<file path="config.mk">
export PLATFORM = asap7
export DESIGN_NAME = idex_reg_flat
export DESIGN_NICKNAME = d
export VERILOG_FILES = /design/src/rtl/idex_if.sv /design/src/rtl/idex_reg.sv /design/src/flat_wrapper.sv
export SDC_FILE = /design/constraint.sdc
export NUM_CORES = 1
export LEC_CHECK = 0
export ABC_AREA = 0
export BUFFER_PORTS_ARGS = -buffer_cell BUFx4_ASAP7_75t_R
export CAP_MARGIN = 10
export CORE_UTILIZATION = 51
export CORNER = TC
export CTS_BUF_LIST = BUFx4_ASAP7_75t_R
export CTS_CLUSTER_SIZE = 14
export DETAILED_ROUTE_END_ITERATION = 6
export GPL_ROUTABILITY_DRIVEN = 0
export PLACE_DENSITY_LB_ADDON = 0.05
export RECOVER_POWER = 25
export SLEW_MARGIN = 20
export SYNTH_ARGS = -nofsm -noshare
export SYNTH_HDL_FRONTEND = slang
export SYNTH_SLANG_ARGS = --single-unit
</file>
<file path="constraint.sdc">
# times in ps, capacitances in fF
create_clock -name clk -period 190 [get_ports clk]
set_input_delay 47.5 -clock clk [delete_from_list [all_inputs] [get_ports clk]]
set_output_delay 47.5 -clock clk [all_outputs]
set_load 1 [all_outputs]
</file>
<file path="src/rtl/idex_if.sv">
// ID/EX pipeline register bus: decode-side fields in, execute-side fields out,
// plus the stall/bubble/flush controls and the bubble counter.
interface idex_if #(
   parameter int DATA_W  = 32,
   parameter int REG_AW  = 5,
   parameter int ALUOP_W = 4
);
   logic                stall, bubble, flush;
   logic                validID;
   logic [DATA_W-1:0]   pc4ID, rsdataID, rtdataID, immID;
   logic [REG_AW-1:0]   rsID, rtID, rdID;
   logic                RegWriteID, MemReadID, MemWriteID, MemtoRegID, ALUSrcID, RegDstID, BranchID;
   logic [ALUOP_W-1:0]  ALUOpID;

   logic                validEX;
   logic [DATA_W-1:0]   pc4EX, rsdataEX, rtdataEX, immEX;
   logic [REG_AW-1:0]   rsEX, rtEX, rdEX, writeregEX;
   logic                RegWriteEX, MemReadEX, MemWriteEX, MemtoRegEX, ALUSrcEX, RegDstEX, BranchEX;
   logic [ALUOP_W-1:0]  ALUOpEX;
   logic [15:0]         bubblecnt;

   modport master (
      output stall, bubble, flush, validID, pc4ID, rsdataID, rtdataID, immID,
             rsID, rtID, rdID, RegWriteID, MemReadID, MemWriteID, MemtoRegID,
             ALUSrcID, RegDstID, BranchID, ALUOpID,
      input  validEX, pc4EX, rsdataEX, rtdataEX, immEX, rsEX, rtEX, rdEX, writeregEX,
             RegWriteEX, MemReadEX, MemWriteEX, MemtoRegEX, ALUSrcEX, RegDstEX,
             BranchEX, ALUOpEX, bubblecnt
   );

   modport slave (
      input  stall, bubble, flush, validID, pc4ID, rsdataID, rtdataID, immID,
             rsID, rtID, rdID, RegWriteID, MemReadID, MemWriteID, MemtoRegID,
             ALUSrcID, RegDstID, BranchID, ALUOpID,
      output validEX, pc4EX, rsdataEX, rtdataEX, immEX, rsEX, rtEX, rdEX, writeregEX,
             RegWriteEX, MemReadEX, MemWriteEX, MemtoRegEX, ALUSrcEX, RegDstEX,
             BranchEX, ALUOpEX, bubblecnt
   );
endinterface

</file>
<file path="src/rtl/idex_reg.sv">
// ID/EX pipeline register: stall holds, bubble/flush load a NOP, else capture ID.
// Optional IDEX_BUBBLECNT_EN adds a saturating 16-bit load-use bubble counter.
module idex_reg #(
   parameter int DATA_W  = 32,
   parameter int REG_AW  = 5,
   parameter int ALUOP_W = 4
) (
   input  logic   clk,
   input  logic   rst_n,
   idex_if.slave  io
);
   typedef struct packed {
      logic                valid;
      logic [DATA_W-1:0]   pc4, rsdata, rtdata, imm;
      logic [REG_AW-1:0]   rs, rt, rd;
      logic                regwrite, memread, memwrite, memtoreg, alusrc, regdst, branch;
      logic [ALUOP_W-1:0]  aluop;
   } ex_t;

   ex_t q, nxt;
   logic nop;

   assign nop = io.bubble | io.flush;

   // Data/index fields always load so a NOP never carries X downstream.
   always_comb begin
      nxt          = '0;
      nxt.pc4      = io.pc4ID;
      nxt.rsdata   = io.rsdataID;
      nxt.rtdata   = io.rtdataID;
      nxt.imm      = io.immID;
      nxt.rs       = io.rsID;
      nxt.rt       = io.rtID;
      nxt.rd       = io.rdID;
      if (!nop) begin
         nxt.valid    = io.validID;
         nxt.regwrite = io.RegWriteID;
         nxt.memread  = io.MemReadID;
         nxt.memwrite = io.MemWriteID;
         nxt.memtoreg = io.MemtoRegID;
         nxt.alusrc   = io.ALUSrcID;
         nxt.regdst   = io.RegDstID;
         nxt.branch   = io.BranchID;
         nxt.aluop    = io.ALUOpID;
      end
   end

   always_ff @(posedge clk or negedge rst_n) begin
      if (!rst_n)         q <= '0;
      else if (!io.stall) q <= nxt;
   end

   assign io.validEX    = q.valid;
   assign io.pc4EX      = q.pc4;
   assign io.rsdataEX   = q.rsdata;
   assign io.rtdataEX   = q.rtdata;
   assign io.immEX      = q.imm;
   assign io.rsEX       = q.rs;
   assign io.rtEX       = q.rt;
   assign io.rdEX       = q.rd;
   assign io.RegWriteEX = q.regwrite;
   assign io.MemReadEX  = q.memread;
   assign io.MemWriteEX = q.memwrite;
   assign io.MemtoRegEX = q.memtoreg;
   assign io.ALUSrcEX   = q.alusrc;
   assign io.RegDstEX   = q.regdst;
   assign io.BranchEX   = q.branch;
   assign io.ALUOpEX    = q.aluop;
   // Hazard unit compares this against ID rs/rt in the same cycle.
   assign io.writeregEX = q.regdst ? q.rd : q.rt;

`ifdef IDEX_BUBBLECNT_EN
   logic [15:0] cnt;
   always_ff @(posedge clk or negedge rst_n) begin
      if (!rst_n)                                      cnt <= '0;
      else if (!io.stall && io.bubble && cnt != 16'hFFFF) cnt <= cnt + 16'd1;
   end
   assign io.bubblecnt = cnt;
`else
   assign io.bubblecnt = 16'h0000;
`endif
endmodule

</file>
<file path="src/flat_wrapper.sv">
// flat-port wrapper written by rule: the top's interface ports become plain ports
module idex_reg_flat 
#(
   parameter int DATA_W  = 32,
   parameter int REG_AW  = 5,
   parameter int ALUOP_W = 4
)
  (clk, rst_n, io_stall, io_bubble, io_flush, io_validID, io_pc4ID, io_rsdataID, io_rtdataID, io_immID, io_rsID, io_rtID, io_rdID, io_RegWriteID, io_MemReadID, io_MemWriteID, io_MemtoRegID, io_ALUSrcID, io_RegDstID, io_BranchID, io_ALUOpID, io_validEX, io_pc4EX, io_rsdataEX, io_rtdataEX, io_immEX, io_rsEX, io_rtEX, io_rdEX, io_writeregEX, io_RegWriteEX, io_MemReadEX, io_MemWriteEX, io_MemtoRegEX, io_ALUSrcEX, io_RegDstEX, io_BranchEX, io_ALUOpEX, io_bubblecnt);
  idex_if #(.DATA_W(DATA_W), .REG_AW(REG_AW), .ALUOP_W(ALUOP_W)) io_i ();
  input  logic clk;
  input  logic rst_n;
  input wire logic [$bits(io_i.stall)-1:0] io_stall;
  input wire logic [$bits(io_i.bubble)-1:0] io_bubble;
  input wire logic [$bits(io_i.flush)-1:0] io_flush;
  input wire logic [$bits(io_i.validID)-1:0] io_validID;
  input wire logic [$bits(io_i.pc4ID)-1:0] io_pc4ID;
  input wire logic [$bits(io_i.rsdataID)-1:0] io_rsdataID;
  input wire logic [$bits(io_i.rtdataID)-1:0] io_rtdataID;
  input wire logic [$bits(io_i.immID)-1:0] io_immID;
  input wire logic [$bits(io_i.rsID)-1:0] io_rsID;
  input wire logic [$bits(io_i.rtID)-1:0] io_rtID;
  input wire logic [$bits(io_i.rdID)-1:0] io_rdID;
  input wire logic [$bits(io_i.RegWriteID)-1:0] io_RegWriteID;
  input wire logic [$bits(io_i.MemReadID)-1:0] io_MemReadID;
  input wire logic [$bits(io_i.MemWriteID)-1:0] io_MemWriteID;
  input wire logic [$bits(io_i.MemtoRegID)-1:0] io_MemtoRegID;
  input wire logic [$bits(io_i.ALUSrcID)-1:0] io_ALUSrcID;
  input wire logic [$bits(io_i.RegDstID)-1:0] io_RegDstID;
  input wire logic [$bits(io_i.BranchID)-1:0] io_BranchID;
  input wire logic [$bits(io_i.ALUOpID)-1:0] io_ALUOpID;
  output wire logic [$bits(io_i.validEX)-1:0] io_validEX;
  output wire logic [$bits(io_i.pc4EX)-1:0] io_pc4EX;
  output wire logic [$bits(io_i.rsdataEX)-1:0] io_rsdataEX;
  output wire logic [$bits(io_i.rtdataEX)-1:0] io_rtdataEX;
  output wire logic [$bits(io_i.immEX)-1:0] io_immEX;
  output wire logic [$bits(io_i.rsEX)-1:0] io_rsEX;
  output wire logic [$bits(io_i.rtEX)-1:0] io_rtEX;
  output wire logic [$bits(io_i.rdEX)-1:0] io_rdEX;
  output wire logic [$bits(io_i.writeregEX)-1:0] io_writeregEX;
  output wire logic [$bits(io_i.RegWriteEX)-1:0] io_RegWriteEX;
  output wire logic [$bits(io_i.MemReadEX)-1:0] io_MemReadEX;
  output wire logic [$bits(io_i.MemWriteEX)-1:0] io_MemWriteEX;
  output wire logic [$bits(io_i.MemtoRegEX)-1:0] io_MemtoRegEX;
  output wire logic [$bits(io_i.ALUSrcEX)-1:0] io_ALUSrcEX;
  output wire logic [$bits(io_i.RegDstEX)-1:0] io_RegDstEX;
  output wire logic [$bits(io_i.BranchEX)-1:0] io_BranchEX;
  output wire logic [$bits(io_i.ALUOpEX)-1:0] io_ALUOpEX;
  output wire logic [$bits(io_i.bubblecnt)-1:0] io_bubblecnt;
  assign io_i.stall = io_stall;
  assign io_i.bubble = io_bubble;
  assign io_i.flush = io_flush;
  assign io_i.validID = io_validID;
  assign io_i.pc4ID = io_pc4ID;
  assign io_i.rsdataID = io_rsdataID;
  assign io_i.rtdataID = io_rtdataID;
  assign io_i.immID = io_immID;
  assign io_i.rsID = io_rsID;
  assign io_i.rtID = io_rtID;
  assign io_i.rdID = io_rdID;
  assign io_i.RegWriteID = io_RegWriteID;
  assign io_i.MemReadID = io_MemReadID;
  assign io_i.MemWriteID = io_MemWriteID;
  assign io_i.MemtoRegID = io_MemtoRegID;
  assign io_i.ALUSrcID = io_ALUSrcID;
  assign io_i.RegDstID = io_RegDstID;
  assign io_i.BranchID = io_BranchID;
  assign io_i.ALUOpID = io_ALUOpID;
  assign io_validEX = io_i.validEX;
  assign io_pc4EX = io_i.pc4EX;
  assign io_rsdataEX = io_i.rsdataEX;
  assign io_rtdataEX = io_i.rtdataEX;
  assign io_immEX = io_i.immEX;
  assign io_rsEX = io_i.rsEX;
  assign io_rtEX = io_i.rtEX;
  assign io_rdEX = io_i.rdEX;
  assign io_writeregEX = io_i.writeregEX;
  assign io_RegWriteEX = io_i.RegWriteEX;
  assign io_MemReadEX = io_i.MemReadEX;
  assign io_MemWriteEX = io_i.MemWriteEX;
  assign io_MemtoRegEX = io_i.MemtoRegEX;
  assign io_ALUSrcEX = io_i.ALUSrcEX;
  assign io_RegDstEX = io_i.RegDstEX;
  assign io_BranchEX = io_i.BranchEX;
  assign io_ALUOpEX = io_i.ALUOpEX;
  assign io_bubblecnt = io_i.bubblecnt;
  idex_reg #(.DATA_W(DATA_W), .REG_AW(REG_AW), .ALUOP_W(ALUOP_W)) u_core (.clk(clk), .rst_n(rst_n), .io(io_i));
endmodule
</file>
<file path="asap7_excerpts/config.mk">
# Some lines of asap7/config.mk
# A value set with ?= is a default, which the design's own settings replace.
export DONT_USE_CELLS          = *x1p*_ASAP7* *xp*_ASAP7*
export DONT_USE_CELLS          += SDF* ICG*
export IO_PLACER_H             ?= M4
export IO_PLACER_V             ?= M5
export PLACE_DENSITY ?= 0.60
export MIN_ROUTING_LAYER       ?= M2
export MIN_CLK_ROUTING_LAYER   ?= M4
export MAX_ROUTING_LAYER       ?= M7
</file>
<file path="asap7_excerpts/tech.lef">
# Some lines of asap7/lef/asap7_tech_1x_201209.lef
LAYER M1
  TYPE ROUTING ;
  DIRECTION VERTICAL ;
  PITCH 0.036 ;
  WIDTH 0.018 ;
END M1
LAYER M2
  TYPE ROUTING ;
  DIRECTION HORIZONTAL ;
  WIDTH 0.018 ;
  PITCH 0.045 0.036 ;
END M2
LAYER M3
  TYPE ROUTING ;
  DIRECTION VERTICAL ;
  PITCH 0.036 ;
  WIDTH 0.018 ;
END M3
LAYER M4
  TYPE ROUTING ;
  DIRECTION HORIZONTAL ;
  PITCH 0.048 ;
  WIDTH 0.024 ;
END M4
LAYER M5
  TYPE ROUTING ;
  DIRECTION VERTICAL ;
  PITCH 0.048 ;
  WIDTH 0.024 ;
END M5
LAYER M6
  TYPE ROUTING ;
  DIRECTION HORIZONTAL ;
  PITCH 0.064 ;
  WIDTH 0.032 ;
END M6
LAYER M7
  TYPE ROUTING ;
  DIRECTION VERTICAL ;
  PITCH 0.064 ;
  WIDTH 0.032 ;
  TYPE ROUTING ;
  DIRECTION VERTICAL ;
END M7
# Some lines of asap7/lef/asap7sc7p5t_28_R_1x_220121a.lef
SITE asap7sc7p5t
  CLASS CORE ;
  SIZE 0.054 BY 0.270 ;
END asap7sc7p5t
</file>
<file path="asap7_excerpts/setRC.tcl">
# Some lines of asap7/setRC.tcl
# Resistance in kohm and capacitance in fF, per um of wire. Final timing uses extracted values instead.
set_layer_rc -layer M2 -resistance 4.62311E-02 -capacitance 1.84542E-01
set_layer_rc -layer M3 -resistance 3.63251E-02 -capacitance 1.53955E-01
set_layer_rc -layer M4 -resistance 2.03083E-02 -capacitance 1.89434E-01
set_layer_rc -layer M5 -resistance 1.93005E-02 -capacitance 1.71593E-01
set_layer_rc -layer M6 -resistance 1.18619E-02 -capacitance 1.76146E-01
set_layer_rc -layer M7 -resistance 1.25311E-02 -capacitance 1.47030E-01
set_wire_rc -signal -resistance 3.23151E-02 -capacitance 1.73323E-01
set_wire_rc -clock -resistance 5.13971E-02 -capacitance 1.44549E-01
</file>
<file path="asap7_excerpts/cells.lib">
/* Parts of the Liberty data used for synthesis and timing (excerpt, values as in the source). It
   holds, for a selection of cell families, the type with the most total area after synthesis. Some
   cells of the worst setup path after layout are included. Delay tables are given for some arcs of
   that path. Further tables are examples, with their first few index points only. Units and nominal
   conditions, the same in each file, are given once. Other cells, attributes and tables are
   omitted. */
/* asap7/lib/NLDM/asap7sc7p5t_AO_RVT_TT_nldm_211120.lib.gz */
library (asap7sc7p5t_AO_RVT_TT_nldm_211120) {
  delay_model : table_lookup;
  capacitive_load_unit (1,ff);
  leakage_power_unit : "1pW";
  time_unit : "1ps";
  voltage_unit : "1V";
  nom_temperature : 25;
  nom_voltage : 0.7;
  operating_conditions (PVT_0P7V_25C) {
    process : 1;
    temperature : 25;
    voltage : 0.7;
  }
  cell (AO21x2_ASAP7_75t_R) {
    area : 0.10206;
    leakage_power () {
      value : 173.034;
    }
    pin (Y) {
      direction : output;
      function : "(A1 * A2) + (B)";
      max_capacitance : 92.16;
    }
    pin (A1) {
      direction : input;
      capacitance : 0.556339;
    }
    pin (A2) {
      direction : input;
      capacitance : 0.5718;
    }
    pin (B) {
      direction : input;
      capacitance : 0.572446;
    }
  }
}
/* asap7/lib/NLDM/asap7sc7p5t_INVBUF_RVT_TT_nldm_220122.lib.gz */
library (asap7sc7p5t_INVBUF_RVT_TT_nldm_211120) {
  lu_table_template (delay_template_7x7_x1) {
    variable_1 : input_net_transition;
    variable_2 : total_output_net_capacitance;
  }
  cell (BUFx6f_ASAP7_75t_R) {
    area : 0.1458;
    pin (Y) {
      direction : output;
      function : "A";
      max_capacitance : 184.32;
      timing () {
        related_pin : "A";
        timing_sense : positive_unate;
        timing_type : combinational;
        cell_rise (delay_template_7x7_x1) {
          index_1 ("5, 10, 20, 40, 80, 160, 320");
          index_2 ("2.88, 5.76, 11.52, 23.04, 46.08, 92.16, 184.32");
          values ( \
            "14.6889, 17.1104, 21.3629, 29.3102, 44.8283, 75.684, 137.297", \
            "16.4199, 18.8364, 23.095, 31.0416, 46.5694, 77.4367, 139.047", \
            "19.7255, 22.1322, 26.3731, 34.3126, 49.7557, 80.5637, 142.182", \
            "24.7103, 27.1907, 31.4782, 39.4574, 54.9336, 85.8037, 147.427", \
            "31.5073, 34.1041, 38.4662, 46.4557, 61.9693, 92.7839, 154.335", \
            "40.4254, 43.3018, 47.886, 55.9021, 71.342, 102.21, 164.215", \
            "51.7087, 55.0676, 60.1395, 68.4044, 83.7605, 114.497, 176.085" \
          );
        }
      }
    }
    pin (A) {
      direction : input;
      capacitance : 1.20287;
    }
  }
}
/* asap7/lib/NLDM/asap7sc7p5t_SEQ_RVT_TT_nldm_220123.lib */
library (asap7sc7p5t_SEQ_RVT_TT_nldm_220123) {
  lu_table_template (delay_template_7x7) {
    variable_1 : input_net_transition;
    variable_2 : total_output_net_capacitance;
  }
  power_lut_template (passive_power_template_7x1) {
    variable_1 : input_transition_time;
  }
  cell (DFFASRHQNx1_ASAP7_75t_R) {
    area : 0.37908;
    leakage_power () {
      value : 288.555;
    }
    pin (QN) {
      direction : output;
      function : "IQN";
      max_capacitance : 46.08;
      timing () {
        related_pin : "CLK";
        timing_sense : non_unate;
        timing_type : rising_edge;
        cell_fall (delay_template_7x7) {
          index_1 ("5, 10, 20, 40, 80, 160, 320");
          index_2 ("0.72, 1.44, 2.88, 5.76, 11.52, 23.04, 46.08");
          values ( \
            "52.3163, 58.133, 67.2161, 80.6453, 102.26, 141.037, 216.121", \
            "54.0278, 59.8579, 68.9454, 82.3745, 103.994, 142.767, 217.848", \
            "57.3852, 63.2169, 72.3062, 85.7377, 107.359, 146.133, 221.215", \
            "63.0432, 68.8819, 77.9739, 91.4094, 113.046, 151.79, 226.828", \
            "71.2421, 77.1001, 86.1947, 99.6339, 121.274, 160.028, 235.072", \
            "82.509, 88.3227, 97.4044, 110.844, 132.466, 171.227, 246.26", \
            "97.6352, 103.419, 112.47, 125.896, 147.549, 186.348, 261.403" \
          );
        }
      }
    }
    pin (CLK) {
      direction : input;
      capacitance : 0.462899;
      internal_power () {
        when : "(!D * !RESETN * !SETN * !QN)";
        rise_power (passive_power_template_7x1) {
          index_1 ("5, 10, 20");
          values ( \
            "0.267014, 0.264108, 0.259228" \
          );
        }
      }
    }
    pin (D) {
      direction : input;
      capacitance : 0.561679;
    }
    pin (RESETN) {
      direction : input;
      capacitance : 0.73979;
    }
    pin (SETN) {
      direction : input;
      capacitance : 1.07945;
    }
    ff (IQN,IQNN) {
      clear : "!SETN";
      clocked_on : "CLK";
      next_state : "!D";
      preset : "!RESETN";
    }
  }
}
/* asap7/lib/NLDM/asap7sc7p5t_SIMPLE_RVT_TT_nldm_211120.lib.gz */
library (asap7sc7p5t_SIMPLE_RVT_TT_nldm_211120) {
  lu_table_template (delay_template_7x7_x1) {
    variable_1 : input_net_transition;
    variable_2 : total_output_net_capacitance;
  }
  power_lut_template (power_template_7x7_x1) {
    variable_1 : input_transition_time;
    variable_2 : total_output_net_capacitance;
  }
  cell (AND2x2_ASAP7_75t_R) {
    area : 0.08748;
    leakage_power () {
      value : 149.786;
    }
    pin (Y) {
      direction : output;
      function : "(A * B)";
      max_capacitance : 92.16;
      internal_power () {
        related_pin : "B";
        rise_power (power_template_7x7_x1) {
          index_1 ("5, 10, 20");
          index_2 ("1.44, 2.88, 5.76");
          values ( \
            "0.175097, 0.183024, 0.191141", \
            "0.171715, 0.179555, 0.187858", \
            "0.165623, 0.170173, 0.177414" \
          );
        }
      }
    }
    pin (A) {
      direction : input;
      capacitance : 0.483326;
    }
    pin (B) {
      direction : input;
      capacitance : 0.526322;
    }
  }
  cell (NAND2x1_ASAP7_75t_R) {
    area : 0.08748;
    pin (Y) {
      direction : output;
      function : "(!A) + (!B)";
      max_capacitance : 46.08;
      timing () {
        related_pin : "A";
        timing_sense : negative_unate;
        timing_type : combinational;
        cell_rise (delay_template_7x7_x1) {
          index_1 ("5, 10, 20, 40, 80, 160, 320");
          index_2 ("0.72, 1.44, 2.88, 5.76, 11.52, 23.04, 46.08");
          values ( \
            "10.3771, 13.3413, 19.1228, 30.5845, 53.379, 98.8811, 189.833", \
            "12.0925, 15.154, 20.9162, 32.3863, 55.2153, 100.62, 191.583", \
            "15.7507, 18.7545, 24.5881, 36.0576, 58.8838, 104.254, 195.214", \
            "21.3315, 25.3203, 32.1452, 43.7216, 66.2966, 111.945, 202.613", \
            "29.1912, 34.8475, 43.9521, 58.3469, 81.6269, 126.7, 217.199", \
            "40.4332, 48.1528, 60.5689, 80.4883, 110.823, 157.212, 247.532", \
            "57.4361, 67.6185, 84.5849, 111.54, 153.242, 214.379, 309.309" \
          );
        }
      }
    }
    pin (A) {
      direction : input;
      capacitance : 0.990183;
    }
    pin (B) {
      direction : input;
      capacitance : 0.990331;
    }
  }
}
</file>
# Yosys cells after proc, flatten, opt, wreduce, memory -nomap -nowiden
# Cells that the tools add are included.
dict set report classes {
  n_bitwise 1
  mul 0
  shift 0
  add_sub_neg 0
  magnitude_cmp 0
  div 0
  n_eq_ne 0
  n_mux 3
  reduce_logical 0
}
# op count
set op_table {}
lappend op_table {{$mux W11} 1}
lappend op_table {{$mux W5} 1}
lappend op_table {{$mux W1} 1}
lappend op_table {{$or A1 B1 Y1} 1}
dict set report word_totals {
  latch_bits 0
  mem_bits_ro 0
  in_bits 160
  wordCells 20
  memories 0
  ram_bits 0
  regBits 155
  output_inout_bits 176
}

# Logic depth before layout (Yosys ltp)
dict set report logic_depth {
  depth_word 2
  depth_mapped 5
}

# Worst setup path before layout
# OpenSTA, ideal clock, no wires.
dict set report synth_timing {
  path_type {reg2out}
  startpoint {reg u_core.q, in the netlist u_core.io.RegDstEX}
  endpoint {out io_writeregEX[0]}
  arrival_time_ps 132.7
  path_stages_with_launch 4
  t_required_ps 142.5
  setup_slack_ps 9.8
  n_path_buf 1
  path_cell_list {DFFASRHQNx1 BUFx2 NAND2x1 OA21x2}
}
dict set report synth_between {
  elab_chain_len 1
}
# element line_no
set synth_lines {}
lappend synth_lines {{start: declaration} idex_reg.sv:20} ;# ex_t q, nxt;
lappend synth_lines {{start signal: assignment} idex_reg.sv:50} ;# else if (!io.stall) q <= nxt;
lappend synth_lines {{$mux W5} idex_reg.sv:70} ;# assign io.writeregEX = q.regdst ? q.rd : q.rt;
lappend synth_lines {{end: declaration} flat_wrapper.sv:39} ;# output wire logic [$bits(io_i.writeregEX)-1:0] io_writeregEX;
# No other way between the ends.

# Worst setup path after layout
dict set report layout_timing {
  startpoint {reg u_core.q, in the netlist u_core.io.RegDstEX}
  endpoint {out io_writeregEX[1]}
}
# Same word-level chain as after synthesis.

# The excerpt's cells in the synthesized netlist
# lib_cell count area_um2
set synth_cells_by_type {}
lappend synth_cells_by_type {DFFASRHQNx1 155 58.757}
lappend synth_cells_by_type {AND2x2 143 12.510}
lappend synth_cells_by_type {AO21x2 118 12.043}
lappend synth_cells_by_type {BUFx6f 20 2.916}
lappend synth_cells_by_type {NAND2x1 5 0.437}
lappend synth_cells_by_type {{other types (12)} 245 14.974}
lappend synth_cells_by_type {total 686 101.637}

# Slew, load and delay along the final worst setup path
# Extracted parasitics: loads include the wires, and delays are computed at the effective capacitance, not at the whole load.
dict set report layout_launch {
  path_type {reg2out}
  launch_clk_at_ps 73.8
}
# lib_cell arc edges input_wire_delay_ps input_transition_ps fanout load_fF cell_delay_ps
set layout_path_arcs {}
lappend layout_path_arcs {DFFASRHQNx1 {CLK to QN} {rise to fall} 0.0 24.4 2 2.07 68.4}
lappend layout_path_arcs {BUFx6f {A to Y} {fall to fall} 0.1 33.0 6 10.69 30.0}
lappend layout_path_arcs {NAND2x1 {A to Y} {fall to rise} 1.5 19.5 1 1.02 16.8}
lappend layout_path_arcs {OA21x2 {B to Y} {rise to rise} 0.1 19.1 1 1.53 25.2}
lappend layout_path_arcs {BUFx6f {A to Y} {rise to rise} 0.2 12.7 1 1.28 15.9}
dict set report layout_path_end {
  arrival_time_ps 232.1
  t_required_ps 142.5
  setup_slack_ps -89.6
}

==> out/qor.csv <==
stage;metric;value;unit
clock_network;cts_buffer_depth;2;
sta;finalSetupViolCount;160;
clock_network;cts.reportedPaths.clkPinSlew;25;ps
synthesis;avgSynthCellArea;0.1482;um2
run;drv.max_cap_violation_count;0;
sta;tightest_slew;173.5;ps
critical_path;r2r_start;u_core.io.rtEX[2];
place;buffer_ports.inserted;319;
synthesis;ffs_w_async_s_r_synth;100.0;%
worst_hold_path;cell_depth_of_the_worst_min_delay_path;3;
routing;firstDrtPassIters;3;
worst_hold_path;hold_start;io_validID;
synthesis;syn-instance-count;686;
layout;layout_commonest_cell;BUFx4_ASAP7_75t_R;
routing;wl_per_cell;1.953;um
run_status;run_status;complete, but fails checks;
pwr;power.density;13110;nW/um2
routing;antenna_violating_nets_post_route;0;
clock_network;ctsRootBufferMaster;BUFx4_ASAP7_75t_R;
synthesis;synth-compound-area-share;15.54;%
die;num_rows;51;
global_routing;vias_in_the_first_global_route;8319;
synthesis;yosys_most_used_dff;DFFASRHQNx1_ASAP7_75t_R;
sta;tns;-4929;ps
layout;stdcell_area;160.5;um2
routing;via_per_inst;5.865;
sta;final.period_utilization;147.2;%
synthesis;parity_gate_share_of_the_synthesized_area_counting_xor_and_xnor_cells;0;%
sta;finalMaxSlewViolations;0;
critical_path;critPathArrivalTime;232;ps
layout;area.growth.synth_to_final;57.91;%
sta;final.setup.worst_slack;-89.59;ps
pwr;total_leakage_power;126.5;nW
die;fp.coreArea;193.3;um2
synthesis;syn-cell-area;101.6;um2
pwr;p_total;0.002104;W
clock_network;clkLatencyLatePin;74;ps
critical_path;cp_data_required_time;143;ps
synthesis;yosysSeqAreaShare;57.81;%
clock_network;cts-htree-levels;4;
critical_path;crit_path_end_kind;primary output;
critical_path;worstRegToRegCells;4;
die;die-height;16.12;um
synthesis;synth_comb_area_leader;compound AO/OA/AOI/OAI gates;
worst_hold_path;worst_hold_end;u_core.io.validEX;
die;die-width;16.12;um
global_routing;globalRouteOverflowTotal;0;
sta;timing.clock.skew;0;ps
synthesis;post_synth_fa_ha_maj_area_fraction;0;%
die;io_pins;336;
critical_path;end_of_the_worst_register_to_register_path;u_core.io.rtEX[2];
layout;layoutNonFillerInstCount;1449;
synthesis;ys_types;17;
critical_path;critical_path.startpoint;u_core.io.RegDstEX;
routing;initialDrtViolationCount;120;
routing;drt_drc_violations_left;0;
sta;period_needed;279.6;ps
routing;route.final.wire_length;2830;um
critical_path;setup.worst_path.start_class;register;
place;placedCellCount;1247;
clock_network;clock_tree_from_tritoncts;built;
synthesis;synth_simple_gate_area_share;13.86;%
clock_network;cts_sinks;155;
sta;rsz0062_at_grt;yes;
sta;hold_viol;0;
worst_hold_path;worst_hold_path_type;in2reg;
layout;fraction_of_layout_cells_with_a_size_suffix_above_1;61.99;%
synthesis;ys.warnings.count;1;
synthesis;ys_ff_latch;155;
global_routing;grt_max_degree;57;
clock_network;cts_made_buffers;17;
run_status;failing_checks;negative setup slack;
critical_path;critical_path.max_fanout;6;
layout;layout.cells.most_common_list;178 x BUFx4_ASAP7_75t_R, 155 x DFFASRHQNx1_ASAP7_75t_R, 155 x TIEHIx1_ASAP7_75t_R, 151 x BUFx2_ASAP7_75t_R, 143 x AND2x2_ASAP7_75t_R;
global_routing;grt_pass1_wl;4295;um
die;die_area;259.7;um2
layout;final_layout_net_count;1496;
sta;timing.max_slew.rel_slack;45.79;%
layout;num_antenna_cells;0;
routing;dr_total_vias;8498;
die;initial_core_util;52.57;%
sta;timing.fmax;3577;MHz
critical_path;critPathKind;reg2out;
place;dp.final_hpwl;1903;um
critical_path;regToRegSetupSlack;25;ps
global_routing;track_usage;12.96;%
pwr;peakVddDrop;0.006971;V
place;placed_cell_area;141.6;um2
-- report_power, final --
group,switching [W],internal (W)
clock,0.000347,0.000196
sequential,0.0000304,0.000831
combinational,0.000273,0.000426
total,0.000651,0.00145
-- repair_timing --
action / in CTS / in global routing
pin swaps: 0 / 2
setup buffers: 13 / 13
gates cloned: 0 / 1
hold buffers: 145 / 0
endpoints found under the hold margin: 160 / 0
resized for setup: 168 / 41
setup endpoints to repair: 160 / 160
-- kinds of logic (layout without fill, tap and decap cells) --
group / Yosys count / count (layout)
simple gates: 161 / 161
buf+inv: 208 / 700
compound gates: 160 / 160
flops: 155 / 155
other cells: 2 / 171
-- synthesized netlist by cell type (3+ instances only) --
cell / number / share of area, %
AO21x1_ASAP7_75t_R: 37 / 3.2
BUFx12f_ASAP7_75t_R: 3 / 0.77
OA21x2_ASAP7_75t_R: 5 / 0.50
AO21x2_ASAP7_75t_R: 118 / 12
INVx1_ASAP7_75t_R: 155 / 6.7
BUFx6f_ASAP7_75t_R: 20 / 2.9
BUFx2_ASAP7_75t_R: 18 / 1.3
NAND2x1_ASAP7_75t_R: 5 / 0.43
AND2x2_ASAP7_75t_R: 143 / 12
DFFASRHQNx1_ASAP7_75t_R: 155 / 58
AND3x1_ASAP7_75t_R: 12 / 1.0
BUFx3_ASAP7_75t_R: 10 / 0.86
-- per-stage QoR --
stage / setup slack, ps / util [%] / hold WS [ps]
2_1_floorplan: 9.823 / - / 26.34
3_3_place_gp: -1.951 / 73.22 / 59.43
3_5_place_dp: -1.528 / 73.22 / 59.33
4_1_cts: -86.33 / 82.02 / 6.899
5_1_grt: -99.51 / 83.02 / 3.527
6_report: -89.59 / 83.02 / 9.660
-- critical path, stage by stage (launching register included) --
cell	delay, ps
DFFASRHQNx1_ASAP7_75t_R	68
BUFx6f_ASAP7_75t_R	30
NAND2x1_ASAP7_75t_R	17
OA21x2_ASAP7_75t_R	25
BUFx6f_ASAP7_75t_R	16
-- registers in the layout, summed over array words and instances, names as in the netlist, 4 cells and up --
name and flops:
u_core.io.rtdataEX 32, u_core.io.rsEX 5, u_core.io.rdEX 5, u_core.io.rsdataEX 32, u_core.io.ALUOpEX 4, u_core.io.pc4EX 32
u_core.io.rtEX 5, u_core.io.immEX 32
-- worst max-delay path by stage --
stage                       endpoint  depth (start not counted)
floorplan           io_writeregEX[0]                          3
global placement    io_writeregEX[2]                          4
detailed placement  io_writeregEX[0]                          4
CTS                 io_writeregEX[0]                          4
global route        io_writeregEX[1]                          4
finish              io_writeregEX[1]                          4
-- metal layers --
| metal | vias to the layer above | part of all wire (%) | GRT usage [%] | routed length (um) |
|---|---|---|---|---|
| M6 | 0 | 0 | 0 | 0 |
| M7 | - | 0 | 0 | 0 |
| M5 | 0 | 6.9 | 5.728 | 196 |
| M3 | 753 | 49 | 25.58 | 1385 |
| M4 | 201 | 14 | 6.180 | 387 |
| M2 | 4386 | 30 | 26.59 | 860 |
| M1 | 3158 | - | - | - |
-- area by class of cell --
| cell class | instances | area, um2 |
|---|---|---|
| inverter | 156 | 7.159 |
| fill | 824 | 32.83 |
| sequential | 155 | 58.76 |
| clock buffer | 18 | 1.837 |
| tap | 102 | 2.974 |
| multi-input combinational | 321 | 30.05 |
| tie | 171 | 7.480 |
| timing repair buffer | 514 | 51.31 |
| clock inverter | 12 | 0.9331 |
Note: power is estimated with default switching activity, not from simulation.
